--- src/rtl/mix_columns_seq.sv ---
// Iterative AES MixColumns: one column per clock through a shared GF(2^8) column mixer.
// Optional macro MIX_COLUMNS_INV_EN adds an 'inv' port selecting the inverse coefficients.
module mix_columns_seq #(
    parameter int NCOL   = 4,
    parameter int BYTE_W = 8
) (
    input  logic                         clk,
    input  logic                         reset_n,
`ifdef MIX_COLUMNS_INV_EN
    input  logic                         inv,
`endif
    input  logic                         in_valid,
    output logic                         in_ready,
    input  logic [NCOL*NCOL*BYTE_W-1:0]  in_data,
    output logic                         out_valid,
    input  logic                         out_ready,
    output logic [NCOL*NCOL*BYTE_W-1:0]  out_data,
    output logic                         busy
);

    localparam int STATE_W = NCOL * NCOL * BYTE_W;
    localparam int COL_W   = NCOL * BYTE_W;

    typedef enum logic [1:0] {
        IDLE = 2'd0,
        BUSY = 2'd1,
        DONE = 2'd2
    } state_t;

    state_t               state_q, state_d;
    logic [1:0]           col_q, col_d;
    logic [STATE_W-1:0]   wr_q, wr_d;
    logic [COL_W-1:0]     col_s;
    logic [COL_W-1:0]     mixed_s;
    logic                 accept_s;
`ifdef MIX_COLUMNS_INV_EN
    logic                 inv_q, inv_d;
`endif

    function automatic logic [BYTE_W-1:0] xtime(input logic [BYTE_W-1:0] b);
        return {b[BYTE_W-2:0], 1'b0} ^ (b[BYTE_W-1] ? 8'h1b : 8'h00);
    endfunction

    function automatic logic [COL_W-1:0] fwd_mix(input logic [COL_W-1:0] a);
        logic [7:0] a0, a1, a2, a3;
        {a0, a1, a2, a3} = a;
        return {xtime(a0) ^ xtime(a1) ^ a1 ^ a2 ^ a3,
                a0 ^ xtime(a1) ^ xtime(a2) ^ a2 ^ a3,
                a0 ^ a1 ^ xtime(a2) ^ xtime(a3) ^ a3,
                xtime(a0) ^ a0 ^ a1 ^ a2 ^ xtime(a3)};
    endfunction

`ifdef MIX_COLUMNS_INV_EN
    // 9, 11, 13 and 14 are built from x2/x4/x8 partial products
    function automatic logic [COL_W-1:0] inv_mix(input logic [COL_W-1:0] a);
        logic [7:0] b [4];
        logic [7:0] m9 [4], m11 [4], m13 [4], m14 [4];
        logic [7:0] x2, x4, x8;
        {b[0], b[1], b[2], b[3]} = a;
        for (int i = 0; i < 4; i++) begin
            x2 = xtime(b[i]);
            x4 = xtime(x2);
            x8 = xtime(x4);
            m9[i]  = x8 ^ b[i];
            m11[i] = x8 ^ x2 ^ b[i];
            m13[i] = x8 ^ x4 ^ b[i];
            m14[i] = x8 ^ x4 ^ x2;
        end
        return {m14[0] ^ m11[1] ^ m13[2] ^ m9[3],
                m9[0]  ^ m14[1] ^ m11[2] ^ m13[3],
                m13[0] ^ m9[1]  ^ m14[2] ^ m11[3],
                m11[0] ^ m13[1] ^ m9[2]  ^ m14[3]};
    endfunction
`endif

    function automatic logic [COL_W-1:0] col_get(input logic [STATE_W-1:0] s, input logic [1:0] c);
        case (c)
            2'd0:    return {s[127:120], s[95:88], s[63:56], s[31:24]};
            2'd1:    return {s[119:112], s[87:80], s[55:48], s[23:16]};
            2'd2:    return {s[111:104], s[79:72], s[47:40], s[15:8]};
            2'd3:    return {s[103:96],  s[71:64], s[39:32], s[7:0]};
            default: return 32'h0000_0000;
        endcase
    endfunction

    function automatic logic [STATE_W-1:0] col_put(input logic [STATE_W-1:0] s, input logic [1:0] c,
                                                   input logic [COL_W-1:0] v);
        logic [STATE_W-1:0] r;
        r = s;
        case (c)
            2'd0:    {r[127:120], r[95:88], r[63:56], r[31:24]} = v;
            2'd1:    {r[119:112], r[87:80], r[55:48], r[23:16]} = v;
            2'd2:    {r[111:104], r[79:72], r[47:40], r[15:8]}  = v;
            2'd3:    {r[103:96],  r[71:64], r[39:32], r[7:0]}   = v;
            default: r = s;
        endcase
        return r;
    endfunction

    assign col_s     = col_get(wr_q, col_q);
    assign in_ready  = (state_q == IDLE) | ((state_q == DONE) & out_ready);
    assign accept_s  = in_valid & in_ready;
    assign out_valid = (state_q == DONE);
    assign busy      = (state_q == BUSY);
    assign out_data  = wr_q;

    always_comb begin
        mixed_s = fwd_mix(col_s);
`ifdef MIX_COLUMNS_INV_EN
        if (inv_q) begin
            mixed_s = inv_mix(col_s);
        end else begin
            mixed_s = fwd_mix(col_s);
        end
`endif
    end

    always_comb begin
        state_d = state_q;
        col_d   = col_q;
        wr_d    = wr_q;
`ifdef MIX_COLUMNS_INV_EN
        inv_d   = inv_q;
`endif
        case (state_q)
            IDLE, DONE: begin
                if (accept_s) begin
                    state_d = BUSY;
                    col_d   = 2'd0;
                    wr_d    = in_data;
`ifdef MIX_COLUMNS_INV_EN
                    inv_d   = inv;
`endif
                end else if ((state_q == DONE) && out_ready) begin
                    state_d = IDLE;
                end else begin
                    state_d = state_q;
                end
            end
            BUSY: begin
                wr_d  = col_put(wr_q, col_q, mixed_s);
                col_d = col_q + 2'd1;
                if (col_q == 2'd3) begin
                    state_d = DONE;
                end else begin
                    state_d = BUSY;
                end
            end
            default: begin
                state_d = IDLE;
                col_d   = 2'd0;
            end
        endcase
    end

    // Reset discards any partially mixed state.
    always_ff @(posedge clk or negedge reset_n) begin
        if (!reset_n) begin
            state_q <= IDLE;
            col_q   <= 2'd0;
            wr_q    <= {STATE_W{1'b0}};
`ifdef MIX_COLUMNS_INV_EN
            inv_q   <= 1'b0;
`endif
        end else begin
            state_q <= state_d;
            col_q   <= col_d;
            wr_q    <= wr_d;
`ifdef MIX_COLUMNS_INV_EN
            inv_q   <= inv_d;
`endif
        end
    end

endmodule

--- config.mk ---
export PLATFORM = ihp-sg13g2
export DESIGN_NAME = mix_columns_seq
export DESIGN_NICKNAME = d
export VERILOG_FILES = /design/src/rtl/mix_columns_seq.sv
export SDC_FILE = /design/constraint.sdc
export NUM_CORES = 1
export LEC_CHECK = 0
export ABC_AREA = 1
export BUFFER_PORTS_ARGS = -buffer_cell sg13g2_buf_1
export CAP_MARGIN = 15
export CORE_ASPECT_RATIO = 0.9
export CORE_MARGIN = 20
export CORE_UTILIZATION = 45
export DETAILED_ROUTE_END_ITERATION = 7
export PLACE_DENSITY_LB_ADDON = 0.25
export SYNTH_ARGS = -nofsm -noshare
export SYNTH_HDL_FRONTEND = slang
export SYNTH_SLANG_ARGS = --single-unit
--- constraint.sdc ---
create_clock -name clk -period 2 [get_ports clk]
set_input_delay 0.2 -clock clk [delete_from_list [all_inputs] [get_ports clk]]
set_output_delay 0.2 -clock clk [all_outputs]
set_load 0.05 [all_outputs]
--- ihp-sg13g2_excerpts/config.mk ---
# Excerpt of ihp-sg13g2/config.mk
# A value set with ?= is a default, which the design's own settings replace.
export DONT_USE_CELLS += \
sg13g2_lgcp_1 \
sg13g2_sighold \
sg13g2_slgcp_1 \
sg13g2_dfrbp_2
export MIN_ROUTING_LAYER    ?= Metal2
export MAX_ROUTING_LAYER    ?= Metal5
--- ihp-sg13g2_excerpts/tech.lef ---
# Excerpt of ihp-sg13g2/lef/sg13g2_tech.lef
LAYER Metal2
  TYPE ROUTING ;
  DIRECTION VERTICAL ;
  PITCH 0.48 ;
  WIDTH 0.20 ;
END Metal2
LAYER Metal3
  TYPE ROUTING ;
  DIRECTION HORIZONTAL ;
  PITCH 0.42 ;
  WIDTH 0.20 ;
END Metal3
LAYER Metal4
  TYPE ROUTING ;
  DIRECTION VERTICAL ;
  PITCH 0.48 ;
  WIDTH 0.20 ;
END Metal4
LAYER Metal5
  TYPE ROUTING ;
  DIRECTION HORIZONTAL ;
  PITCH 0.42 ;
  WIDTH 0.20 ;
END Metal5
# Excerpt of ihp-sg13g2/lef/sg13g2_stdcell.lef
SITE CoreSite
  CLASS CORE ;
  SIZE 0.48 BY 3.78 ;
END CoreSite
--- ihp-sg13g2_excerpts/setRC.tcl ---
# Excerpt of ihp-sg13g2/setRC.tcl
# kohm/um and pF/um, for estimates until the routed wires are extracted.
set_layer_rc -layer Metal2 -resistance 2.53519E-03 -capacitance 1.69121E-04
set_layer_rc -layer Metal3 -resistance 1.54329E-03 -capacitance 1.82832E-04
set_layer_rc -layer Metal4 -resistance 6.31424E-04 -capacitance 1.66454E-04
set_layer_rc -layer Metal5 -resistance 6.84051E-04 -capacitance 8.57431E-05
set_wire_rc -signal -resistance 2.07259E-03 -capacitance 1.73072E-04
set_wire_rc -clock -resistance 2.48603E-03 -capacitance 1.44812E-04
--- ihp-sg13g2_excerpts/cells.lib ---
/* Excerpt of the cell library that the flow read, with its values unchanged. It holds, for a
   selection of cell families, the type with the most total area after synthesis of the first run.
   Some cells of the worst setup path after synthesis of the first run are included. Delay tables
   are given for some arcs of that path. Everything else is left out. */
/* ihp-sg13g2/lib/sg13g2_stdcell_typ_1p20V_25C.lib */
library (sg13g2_stdcell_typ_1p20V_25C) {
  delay_model : table_lookup;
  capacitive_load_unit (1,pf);
  leakage_power_unit : "1pW";
  time_unit : "1ns";
  voltage_unit : "1V";
  nom_temperature : 25;
  nom_voltage : 1.2;
  operating_conditions (sg13g2_stdcell_typ_1p20V_25C) {
    process : 1;
    temperature : 25;
    voltage : 1.2;
  }
  lu_table_template (TIMING_DELAY_7x7ds1) {
    variable_1 : input_net_transition;
    variable_2 : total_output_net_capacitance;
  }
  cell (sg13g2_a21oi_1) {
    area : 9.072;
    cell_leakage_power : 114.477;
    pin (Y) {
      direction : "output";
      function : "!((A1*A2)+B1)";
      timing () {
        related_pin : "A1";
        timing_sense : negative_unate;
        timing_type : combinational;
        cell_rise (TIMING_DELAY_7x7ds1) {
          index_1 ("0.0186, 0.0966, 0.174, 0.3294, 0.6408, 1.263, 2.5074");
          index_2 ("0.001, 0.0234, 0.039, 0.0648, 0.108, 0.18, 0.3");
          values ( \
            "0.0469102, 0.178703, 0.268736, 0.417645, 0.666346, 1.08112, 1.77306", \
            "0.0726478, 0.211162, 0.301619, 0.450773, 0.700058, 1.11469, 1.80719", \
            "0.0867366, 0.238452, 0.33006, 0.479457, 0.728737, 1.14493, 1.8359", \
            "0.104241, 0.286579, 0.384197, 0.536899, 0.787412, 1.20277, 1.8944", \
            "0.123357, 0.362764, 0.476565, 0.644055, 0.90416, 1.32262, 2.015", \
            "0.142695, 0.469674, 0.613915, 0.814119, 1.10644, 1.5496, 2.25152", \
            "0.167298, 0.610371, 0.806202, 1.06678, 1.42268, 1.93598, 2.69387" \
          );
        }
      }
    }
    pin (A1) {
      direction : "input";
      capacitance : 0.00301392;
      rise_capacitance : 0.00298592;
      fall_capacitance : 0.00304192;
    }
    pin (A2) {
      direction : "input";
      capacitance : 0.00304949;
      rise_capacitance : 0.00309582;
      fall_capacitance : 0.00300316;
    }
    pin (B1) {
      direction : "input";
      capacitance : 0.00287829;
      rise_capacitance : 0.0029488;
      fall_capacitance : 0.00280779;
    }
  }
  cell (sg13g2_dfrbpq_1) {
    area : 48.9888;
    cell_leakage_power : 510.516;
    pin (Q) {
      direction : "output";
      function : "IQ";
    }
    pin (CLK) {
      direction : "input";
      capacitance : 0.00276968;
      rise_capacitance : 0.00296935;
      fall_capacitance : 0.00253673;
    }
    pin (D) {
      direction : "input";
      capacitance : 0.00141962;
      rise_capacitance : 0.00140953;
      fall_capacitance : 0.00142972;
    }
    pin (RESET_B) {
      direction : "input";
      capacitance : 0.00508666;
      rise_capacitance : 0.00509659;
      fall_capacitance : 0.00507838;
    }
    ff (IQ,IQN) {
      clear : "RESET_B'";
      clocked_on : "CLK";
      next_state : "D";
    }
  }
  cell (sg13g2_inv_1) {
    area : 5.4432;
    pin (Y) {
      direction : "output";
      function : "!(A)";
      timing () {
        related_pin : "A";
        timing_sense : negative_unate;
        timing_type : combinational;
        cell_fall (TIMING_DELAY_7x7ds1) {
          index_1 ("0.0186, 0.0966, 0.174, 0.3294, 0.6408, 1.263, 2.5074");
          index_2 ("0.001, 0.0234, 0.039, 0.0648, 0.108, 0.18, 0.3");
          values ( \
            "0.0198838, 0.0721482, 0.106608, 0.163526, 0.258838, 0.417664, 0.68239", \
            "0.0396842, 0.11785, 0.155482, 0.21366, 0.309006, 0.467732, 0.732414", \
            "0.0504068, 0.151895, 0.196172, 0.259858, 0.357974, 0.517016, 0.781368", \
            "0.0639681, 0.20284, 0.259958, 0.33725, 0.447722, 0.613551, 0.87889", \
            "0.0825663, 0.278092, 0.355484, 0.457674, 0.59548, 0.788178, 1.07181", \
            "0.10692, 0.382434, 0.493138, 0.633677, 0.820791, 1.06594, 1.40599", \
            "0.138582, 0.518518, 0.678865, 0.883179, 1.1421, 1.4823, 1.92415" \
          );
        }
      }
    }
    pin (A) {
      direction : "input";
      capacitance : 0.00286745;
      rise_capacitance : 0.0029192;
      fall_capacitance : 0.00281571;
    }
  }
  cell (sg13g2_nand2_1) {
    area : 7.2576;
    pin (Y) {
      direction : "output";
      function : "!(A*B)";
      timing () {
        related_pin : "A";
        timing_sense : negative_unate;
        timing_type : combinational;
        cell_fall (TIMING_DELAY_7x7ds1) {
          index_1 ("0.0186, 0.0966, 0.174, 0.3294, 0.6408, 1.263, 2.5074");
          index_2 ("0.001, 0.0234, 0.039, 0.0648, 0.108, 0.18, 0.3");
          values ( \
            "0.0301493, 0.124142, 0.187883, 0.29313, 0.469409, 0.762919, 1.25192", \
            "0.0529312, 0.165599, 0.230177, 0.335584, 0.511926, 0.805905, 1.2946", \
            "0.0657727, 0.201198, 0.27019, 0.377409, 0.55381, 0.84744, 1.33675", \
            "0.083334, 0.257155, 0.338092, 0.455491, 0.636576, 0.930417, 1.41947", \
            "0.108238, 0.339725, 0.442995, 0.58445, 0.789091, 1.09727, 1.58804", \
            "0.142924, 0.458353, 0.594399, 0.778627, 1.03151, 1.38982, 1.91688", \
            "0.191579, 0.617376, 0.80621, 1.05328, 1.38733, 1.84044, 2.47157" \
          );
        }
      }
    }
    pin (A) {
      direction : "input";
      capacitance : 0.00288593;
      rise_capacitance : 0.00292764;
      fall_capacitance : 0.00284422;
    }
    pin (B) {
      direction : "input";
      capacitance : 0.00297812;
      rise_capacitance : 0.00309603;
      fall_capacitance : 0.0028602;
    }
  }
  cell (sg13g2_nor2_1) {
    area : 7.2576;
    cell_leakage_power : 82.9235;
    pin (Y) {
      direction : "output";
      function : "!(A+B)";
    }
    pin (A) {
      direction : "input";
      capacitance : 0.00304068;
      rise_capacitance : 0.00301218;
      fall_capacitance : 0.00306918;
    }
    pin (B) {
      direction : "input";
      capacitance : 0.00291906;
      rise_capacitance : 0.00299277;
      fall_capacitance : 0.00284534;
    }
  }
}
[Cells and area after synthesis of the first run, for the excerpt's cell types]
Instances and area
  dfrbpq_1: number 132, area of all instances 6466.5 um^2
  a21oi_1: number 280, area of all instances 2540.2 um^2
  nor2_1: number 145, area of all instances 1052.4 um^2
  nand2_1: number 120, area of all instances 870.9 um^2
  inv_1: number 48, area of all instances 261.3 um^2
  other types (21): number 305, area of all instances 3344.5 um^2
  total: number 1030, area of all instances 14535.8 um^2

[Slew, load and delay along the worst setup path after synthesis of the first run]
Ideal clock, no wire load.
Start of the path
  path kind: input -> register
  input arrival: 0.2000 ns
Arcs
  inv_1: pins A to Y, edges rise to fall, input transition 0.0000 ns, fanout 2, load capacitance 0.0059 pF, cell delay 0.0252 ns, output arrival 0.2252 ns
  a21oi_1: pins A1 to Y, edges fall to rise, input transition 0.0210 ns, fanout 2, load capacitance 0.0529 pF, cell delay 0.3502 ns, output arrival 0.5754 ns
  nand2_1: pins A to Y, edges rise to fall, input transition 0.4565 ns, fanout 7, load capacitance 0.0205 pF, cell delay 0.2652 ns, output arrival 0.8406 ns
  nand2_1: pins A to Y, edges fall to rise, input transition 0.2066 ns, fanout 5, load capacitance 0.0128 pF, cell delay 0.1187 ns, output arrival 0.9593 ns
  inv_1: pins A to Y, edges rise to fall, input transition 0.0954 ns, fanout 6, load capacitance 0.0151 pF, cell delay 0.0884 ns, output arrival 1.0477 ns
  buf_1: pins A to X, edges fall to fall, input transition 0.0651 ns, fanout 10, load capacitance 0.0281 pF, cell delay 0.1388 ns, output arrival 1.1865 ns
  a21oi_1: pins B1 to Y, edges fall to rise, input transition 0.0940 ns, fanout 1, load capacitance 0.0031 pF, cell delay 0.0838 ns, output arrival 1.2703 ns
  a21oi_1: pins A2 to Y, edges rise to fall, input transition 0.0650 ns, fanout 1, load capacitance 0.0014 pF, cell delay 0.0628 ns, output arrival 1.3331 ns
At the end point
  data arrival time: 1.3331 ns
  data required time: 1.8700 ns
  path slack: 0.5370 ns

==> results of run 1 <==
## kinds of logic (layout without fill, tap and decap cells)
logic type	Yosys count	in the layout	share of synthesized area (%)
simple gates	379	379	20.8
compound gates	330	330	21.0
flops	132	132	44.5
buf+inv	109	510	5.75
xor+xnor	80	80	7.99
## state kept, by name, summed over array words and instances (netlist names)
| name | count |
|---|---|
| col_q | 2 |
| out_data | 128 |
| state_q | 2 |
## through the flow
step / instances / TNS, ns / hold WS, ns
final: 1431 / 0 / 0.0344
after global routing: 1431 / -0.130 / 0.00846
after CTS: 1410 / 0 / 0.00679
after detailed placement: 1357 / 0 / 0.303
after global placement: 1357 / 0 / 0.304
after floorplan: 1030 / 0 / 0.296
## synth_stat cells
cell type / instances / area share (%)
o21ai_1: 18 / 1.1
or2_1: 1 / 0.062
xor2_1: 14 / 1.4
nand2_1: 120 / 6.0
nor3_1: 1 / 0.062
buf_8: 5 / 0.81
buf_4: 5 / 0.50
and2_1: 1 / 0.062
nand2b_1: 21 / 1.3
inv_2: 1 / 0.050
nand3_1: 44 / 2.7
nor2b_2: 4 / 0.35
a22oi_1: 32 / 2.4
dfrbpq_1: 132 / 44
nor2b_1: 22 / 1.4
xnor2_1: 66 / 6.6
nand2b_2: 2 / 0.20
nor2_2: 4 / 0.30
nor2_1: 145 / 7.2
buf_2: 4 / 0.25
nand3b_1: 3 / 0.26
nand2_2: 11 / 0.82
inv_4: 2 / 0.15
inv_1: 48 / 1.8
buf_1: 44 / 2.2
a21oi_1: 280 / 17
## layout make-up
class / count / share of cell area [%]
multi-input combinational: 789 / 38.7
sequential: 132 / 34.6
timing repair buffer: 406 / 17.0
clock buffer: 49 / 8.04
inverter: 51 / 1.55
clock inverter: 4 / 0.116
## layer usage
metal   share of wire, %  global-route usage (%)  up-vias
Metal1                 -                       -     4373
Metal2                46                    27.9     4083
Metal3                49                    22.3      315
Metal4               4.4                   0.215        4
Metal5              0.15                       0        -
## worst max-delay path by stage
| stage | startpoint | to | slack (ns) | cells past startpoint |
|---|---|---|---|---|
| after global routing | col_q[1] | out_data[7] | -0.03 | 12 |
| after global placement | col_q[1] | out_data[95] | 0.1 | 10 |
| after floorplan | out_ready | out_data[10] | 0.54 | 8 |
| after detailed placement | col_q[1] | out_data[0] | 0.09 | 10 |
| final | col_q[0] | out_data[18] | 0.06 | 11 |
| after CTS | col_q[1] | out_data[87] | 0.08 | 10 |
## worst max-delay path, delay by kind of cell (launching register included)
kind	cells	cell delay, ns
compound gates	3	0.53
buf+inv	4	0.56
simple gates	2	0.20
xor+xnor	2	0.26
flops	1	0.25
## timing repair
item	CTS	global route
setup buffers	0	21
gates resized for setup	0	4
endpoints found under the setup margin	0	70
==> impl_metrics.csv, run 1 <==
group,metric,value,unit
run,drv_cap,0,
hold_path,holdCritStartpoint,"in_data[45]",
cts,cts_inserted_buffers,49,
hold_path,min_path_cells,3,
cts,cts.path.max_buffers,3,
hold_path,hp-class,"primary input to flip-flop",
worst_setup_path,reg2regPathDepth,11,
cts,holdBufCountCts,0,
worst_setup_path,rr_endpoint,"out_data[18]",
worst_setup_path,crit_slowest_cell,"o21ai_1",
floorplanning,die_area,0.0483,mm²
place,globalplace.congestion,0.584,
synthesis,seq_area_frac_synth,44.5,%
timing,worst_pin_slew,0.360,ns
cts,htreeDepth,5,
grt,grt_start_max_net_pins,17,
routing,metal4_length,2040,µm
grt,grt_pass1_wl,67200,µm
hold_path,hold_path_end,"out_data[45]",
worst_setup_path,cp-start-kind,"flip-flop",
routing,wl_metal3,22800,µm
routing,wl_per_cell,32.3,µm
floorplanning,die_y,211,µm
layout,final_common_cell,"buf_1",
synthesis,syn_inst,1030,
layout,fin_nets,1561,
timing,hold_viol_final,0,
worst_setup_path,required,2.23,ns
grt,grt_pass1_vias,8849,
place,dp_slack,0.0880,ns
routing,wl_metal2,21300,µm
worst_setup_path,max_stage_delay,0.29,ns
worst_setup_path,critical_path_class,"flip-flop to flip-flop",
layout,antenna_cells,0,
routing,route.antenna.remaining_nets,0,
timing,period_minus_slack,1.94,ns
timing,setup_viol,0,
worst_setup_path,r2r_slack,0.06,ns
floorplanning,start_util,46.2,%
layout,multiInputGateArea,0.00725,mm²
timing,slew-limit-headroom,85.7,%
floorplanning,taps,0,
floorplanning,io_pins,263,
synthesis,yosysWarnings,1,
timing,clock_skew,0.00930,ns
floorplanning,rows,44,
cts,cts_root_buf,"buf_8",
routing,wirelength,46200,µm
worst_setup_path,worst_r2r_startpoint,"col_q[0]",
cts,path_clk_slew,0.03,ns
cts,clock_latency,0.38,ns
layout,nFillCells,1766,
routing,detail_route.iter0.violations,499,
timing,fmax,514,MHz
layout,area_delta_synth_final,28.7,%
routing,remaining_drc_errors,0,
status,failed_checks,"fanout limit",
routing,vias,8775,
floorplanning,fp.coreArea,0.0315,mm²
timing,period_share,97.2,%
timing,worst_slack,0.0552,ns
worst_setup_path,cp_max_fo,6,
synthesis,avgSynthCellArea,14.1,µm²
routing,drtPass1Iterations,4,
place,io_buffer_count,262,
worst_setup_path,crit_path_cell_trace,"buf_1 -> nor2_2 -> buf_2 -> buf_2 -> a22oi_1 -> nand2_1 -> buf_1 -> xnor2_1 -> xnor2_1 -> o21ai_1 -> a21oi_1",
layout,drive_above_1_share,8.11,%
timing,slew_viol_final,0,
status,status,"finished, violations left",
synthesis,synth.distinct_cells,26,
floorplanning,die_w,229,µm
place,dp_hpwl,37400,µm
grt,antenna_found_initial,0,
worst_setup_path,cp.arrival,2.18,ns
routing,drt-vias-per-instance,6.13,
synthesis,synth_nets,1162,
layout,fin_util,59.5,%
grt,track_usage,12.5,%
layout,seq_area,0.00647,mm²
synthesis,ys_ff_latch,132,
synthesis,netlist_area,0.0145,mm²
layout,fin_area,0.0187,mm²
grt,grt_overflow,0,
worst_setup_path,crit_path_end_kind,"flip-flop",
place,place_area,0.0169,mm²
layout,final_cell_mix,"buf_1, a21oi_1, nor2_1, dfrbpq_1, nand2_1",
cts,numClockSinks,132,
timing,drv_fanout,1,
cts,cts_tree,"built",
Power of run 1 is not shown: default switching activity piles up to over one toggle a cycle in this logic, so the estimate is an artifact.
==> inputs of run 2 (changes only) <==
--- a/config.mk
+++ b/config.mk
@@ -10,9 +10,10 @@
 export CAP_MARGIN = 15
 export CORE_ASPECT_RATIO = 0.9
 export CORE_MARGIN = 20
-export CORE_UTILIZATION = 45
+export CORE_UTILIZATION = 35
 export DETAILED_ROUTE_END_ITERATION = 7
 export PLACE_DENSITY_LB_ADDON = 0.25
+export SETUP_SLACK_MARGIN = 0.15
 export SYNTH_ARGS = -nofsm -noshare
 export SYNTH_HDL_FRONTEND = slang
 export SYNTH_SLANG_ARGS = --single-unit
==> run 2 against run 1 <==
- the flow still finishes with violations (fanout limit)
- sequential cell count did not move
- sequential share of layout area is 0.64 points lower
- critical path depth unchanged
- die area rose by 23%
- non-clock buffer count increased by 32
- clock skew rose by 0.0014 ns
- count of clock-buffer cells in the layout unchanged
- worst hold slack better by 0.00078 ns
- critical endpoint is now out_data[17]
- largest cell class unchanged
- highest routed layer is now Metal4
==> impl_metrics.csv, run 2 (synthesis results as in run 1) <==
group,metric,value,unit
timing,period_share,88.8,%
place,dp_hpwl,41000,µm
cts,htreeDepth,5,
grt,grt_most_used_layer,"Metal2",
worst_setup_path,cp-start-kind,"flip-flop",
timing,worst_slack,0.225,ns
cts,numClockSinks,132,
grt,metal3_usage,19.8,%
timing,slew_viol_final,0,
floorplanning,die_area,0.0595,mm²
hold_path,hp-class,"primary input to flip-flop",
cts,cts_tree,"built",
worst_setup_path,crit_path_end_kind,"flip-flop",
routing,vias,8859,
layout,antenna_cells,0,
grt,gr-usage-metal4,0,%
layout,largest_reg_flops,128,
cts,cts.path.max_buffers,3,
cts,cts_root_buf,"buf_8",
routing,route.antenna.remaining_nets,0,
grt,grt_start_max_net_pins,17,
routing,drt-vias-per-instance,6.06,
place,place_area,0.0169,mm²
worst_setup_path,crit_slowest_cell,"xnor2_1",
floorplanning,die_w,255,µm
timing,worst_pin_slew,0.348,ns
worst_setup_path,critPathMostFrequentCell,"buf_2",
timing,drv_fanout,1,
floorplanning,io_pins,263,
timing,setup_viol,0,
layout,fin_area,0.0191,mm²
worst_setup_path,critical_path_class,"flip-flop to flip-flop",
worst_setup_path,crit_path_cell_trace,"buf_2 -> nor2_2 -> buf_2 -> buf_2 -> a22oi_1 -> nand2_2 -> xnor2_1 -> xnor2_1 -> nor2_1 -> nand2b_2 -> a21oi_1",
floorplanning,rows,50,
routing,wl_per_cell,34.6,µm
place,globalplace.congestion,0.596,
layout,fin_nets,1593,
layout,area_delta_synth_final,31.2,%
grt,grtUsagemetal2,24.7,%
routing,drtPass1Iterations,5,
routing,wirelength,50600,µm
cts,path_clk_slew,0.03,ns
worst_setup_path,cp_max_fo,7,
timing,hold_viol_final,0,
routing,detail_route.iter0.violations,514,
timing,period_minus_slack,1.78,ns
timing,rsz0062_at_grt,"yes",
status,failed_checks,"fanout limit",
cts,clock_latency,0.38,ns
floorplanning,fp.coreArea,0.0406,mm²
layout,final_cell_mix,"buf_1, a21oi_1, nor2_1, dfrbpq_1, nand2_1",
cts,holdBufCountCts,0,
place,dp_slack,0.00933,ns
floorplanning,die_y,233,µm
layout,final_common_cell,"buf_1",
cts,cts_inserted_buffers,49,
grt,grt_pass1_wl,72200,µm
grt,antenna_found_initial,0,
grt,grt_pass1_vias,9113,
status,status,"finished, violations left",
layout,drive_above_1_share,10.5,%
grt,track_usage,11.0,%
worst_setup_path,required,2.25,ns
timing,clock_skew,0.0107,ns
routing,remaining_drc_errors,0,
timing,fmax,563,MHz
worst_setup_path,max_stage_delay,0.25,ns
layout,fin_util,47.0,%
floorplanning,taps,0,
timing,slew-limit-headroom,86.1,%
run,drv_cap,0,
timing,tns,0,ns
grt,grt_overflow,0,
floorplanning,start_util,35.8,%
place,io_buffer_count,262,
worst_setup_path,cp.arrival,2.02,ns
-- run 2: cell count changes in the layout (fill, tap and decap cells not counted), moves of 3 or more --
| cell | before | now |
|---|---|---|
| buf_1 | 366 | 379 |
| buf_4 | 13 | 25 |
| nand2_1 | 119 | 109 |
| nand2_2 | 12 | 22 |
| buf_2 | 21 | 30 |
| inv_1 | 52 | 49 |
| inv_2 | 1 | 4 |
-- run 2: final timing paths --
kind                              start             to  slack, ns  cells after the start
setup reg to reg               col_q[0]   out_data[17]       0.22                     11
min in group asynchronous       reset_n   out_data[40]       0.40                      2
max in group asynchronous       reset_n  out_data[106]       1.20                      3
hold / removal             in_data[124]  out_data[124]       0.04                      3
setup / recovery               col_q[0]   out_data[17]       0.22                     11
hold reg to reg             out_data[0]    out_data[0]       0.32                      2
-- run 2: timing repair --
action	4_1_cts	5_1_grt
pin swaps	10	20
setup buffers	26	23
gates resized for setup	6	22
setup endpoints to repair	86	128
-- run 2: stage by stage --
step | hold slack, ns | cells
3_3_place_gp | 0.302 | 1361
3_5_place_dp | 0.305 | 1361
2_1_floorplan | 0.296 | 1030
5_1_grt | 0.00897 | 1463
4_1_cts | 0.00398 | 1440
6_report | 0.0352 | 1463
-- run 2: area by class of cell --
type,count,area (µm²)
fillers,2557,21500
multi-input cells,789,7300
flip-flops and latches,132,6470
repair buffers,438,3480
clock buffers,49,1500
inverters,51,296
clock inverters,4,21.8
-- run 2: critical path: cells and delay by family (launching register included) --
kind | cells | cell delay, ns
flops | 1 | 0.24
xor+xnor | 2 | 0.43
simple gates | 4 | 0.42
buf+inv | 3 | 0.37
compound gates | 2 | 0.19
-- run 2: metal layers --
metal,wire length (µm),vias to the layer above
Metal5,0,-
Metal4,1450,0
Metal3,25200,220
Metal2,23900,4209
Metal1,-,4430
Power of run 2 is left out for the same reason.
==> inputs of run 3 (changes only) <==
--- a/config.mk
+++ b/config.mk
@@ -6,7 +6,7 @@
 export NUM_CORES = 1
 export LEC_CHECK = 0
 export ABC_AREA = 1
-export BUFFER_PORTS_ARGS = -buffer_cell sg13g2_buf_1
+export BUFFER_PORTS_ARGS = -buffer_cell sg13g2_buf_2
 export CAP_MARGIN = 15
 export CORE_ASPECT_RATIO = 0.9
 export CORE_MARGIN = 20
==> run 3 against run 2 <==
- the flow still finishes with violations (fanout limit)
- wire length rose by 1.1%
- non-clock buffer count down 9
- cell count is 0.62% lower
- die area unchanged
- count of clock-buffer cells in the layout is the same
- via count up 0.42%
- fmax decreased by 1.2%
- clock skew is 0.0040 ns lower
- design area grew 2.2%
- critical endpoint is now out_data[57]
- highest routed layer is now Metal5
==> impl_metrics.csv, run 3 (synthesis results as in run 1) <==
group,metric,value,unit
routing,metal4_length,1530,µm
grt,antenna_found_initial,0,
worst_setup_path,cp.arrival,2.04,ns
grt,grt_start_max_net_pins,17,
floorplanning,die_y,233,µm
timing,setup_viol,0,
floorplanning,fp.coreArea,0.0406,mm²
status,failed_checks,"fanout limit",
worst_setup_path,crit_start,"col_q[0]",
timing,drv_fanout,1,
hold_path,min_path_cells,4,
worst_setup_path,crit_path_end_kind,"flip-flop",
layout,fin_nets,1584,
routing,detail_route.iter0.violations,509,
routing,wirelength,51100,µm
place,io_buffer_count,262,
layout,drive_above_1_share,28.7,%
cts,cts_tree,"built",
timing,period_share,89.9,%
timing,slew_viol_final,0,
layout,final_cell_mix,"buf_2, a21oi_1, nor2_1, dfrbpq_1, nand2_1",
hold_path,hold_path_end,"state_q[1]",
timing,tns,0,ns
worst_setup_path,r2r_slack,0.20,ns
routing,drtPass1Iterations,5,
place,globalplace.congestion,0.586,
layout,antenna_cells,0,
worst_setup_path,cp-start-kind,"flip-flop",
timing,rsz0062_at_grt,"yes",
routing,wl_metal3,25400,µm
routing,remaining_drc_errors,0,
floorplanning,taps,0,
grt,grt_pass1_vias,9041,
timing,period_minus_slack,1.80,ns
layout,multiInputGateArea,0.00730,mm²
cts,htreeDepth,5,
floorplanning,rows,50,
layout,final_common_cell,"buf_2",
cts,path_clk_slew,0.03,ns
timing,fmax,556,MHz
cts,numClockSinks,132,
routing,vias,8896,
worst_setup_path,required,2.24,ns
layout,nFillCells,2495,
cts,cts_root_buf,"buf_8",
floorplanning,start_util,35.8,%
floorplanning,die_area,0.0595,mm²
cts,cts_inserted_buffers,49,
floorplanning,die_w,255,µm
hold_path,hp-class,"primary input to flip-flop",
timing,slew-limit-headroom,89.0,%
cts,cts.path.max_buffers,3,
worst_setup_path,reg2regPathDepth,12,
layout,largest_reg_flops,128,
grt,grt_overflow,0,
grt,grt_pass1_wl,72100,µm
timing,hold_viol_final,0,
place,dp_slack,0.0586,ns
layout,area_delta_synth_final,34.0,%
routing,top_layer,"Metal5",
place,dp_hpwl,41200,µm
timing,worst_pin_slew,0.275,ns
routing,wl_metal2,24000,µm
timing,clock_skew,0.00671,ns
routing,wl_per_cell,35.1,µm
worst_setup_path,critical_path_class,"flip-flop to flip-flop",
grt,track_usage,11.0,%
worst_setup_path,rr_endpoint,"out_data[57]",
worst_setup_path,cp_max_fo,8,
routing,drt-vias-per-instance,6.12,
hold_path,holdCritStartpoint,"out_ready",
cts,clock_latency,0.38,ns
status,status,"finished, violations left",
layout,seq_area,0.00647,mm²
timing,worst_slack,0.202,ns
routing,route.antenna.remaining_nets,0,
run,drv_cap,0,
worst_setup_path,worst_r2r_startpoint,"col_q[0]",
floorplanning,io_pins,263,
## run 3: cell count changes in the layout (fill, tap and decap cells not counted), moves of 2 or more
cell / before / now
a21oi_1: 280 / 278
a21oi_2: 0 / 2
buf_1: 379 / 106
buf_2: 30 / 296
buf_4: 25 / 22
## run 3: worst max path at each step
stage,slack [ns],endpoint,cells after the start
floorplan,0.54,out_data[10],8
global placement,0.09,out_data[24],11
detailed placement,0.06,out_data[81],12
CTS,0.16,out_data[81],13
global route,0.13,out_data[73],13
finish,0.20,out_data[57],12
## run 3: critical path, cell delays in order (launching register included)
cell and delay [ns]:
dfrbpq_2 0.23, buf_2 0.13, nor2_2 0.05, buf_2 0.13, buf_4 0.13, a22oi_1 0.16, nand2_2 0.14, nand2_1 0.07
nand2_2 0.09, xor2_1 0.13, a21oi_1 0.10, nand2b_1 0.17, a21oi_1 0.12
## run 3: what timing repair did
action | 4_1_cts | 5_1_grt
setup buffers | 10 | 28
pin swaps | 7 | 22
hold buffers | 0 | 0
resized for setup | 3 | 31
setup endpoints to repair | 58 | 127
## run 3: area by class of cell
class	count	area share, %
multi-input combinational	789	37.5
sequential	132	33.2
timing repair buffer	429	20.0
clock buffer	49	7.72
inverter	51	1.51
clock inverter	4	0.112
## run 3: routing by layer
layer	vias to the layer above	GRT usage [%]
Metal5	-	0
Metal2	4229	24.5
Metal3	242	19.8
Metal4	15	0.154
Metal1	4410	-
## run 3: through the flow
stage / hold slack [ns] / std cells / instance area [µm²] / util [%]
final: 0.0338 / 1454 / 19500 / 48.1
after global routing: 0.0164 / 1454 / 19500 / 48.1
after CTS: 0.00818 / 1426 / 19100 / 47.0
after detailed placement: 0.309 / 1363 / 17400 / 42.9
after global placement: 0.302 / 1363 / 17400 / 42.9
after floorplan: 0.296 / 1030 / 14500 / -
Power of run 3 is left out for the same reason.
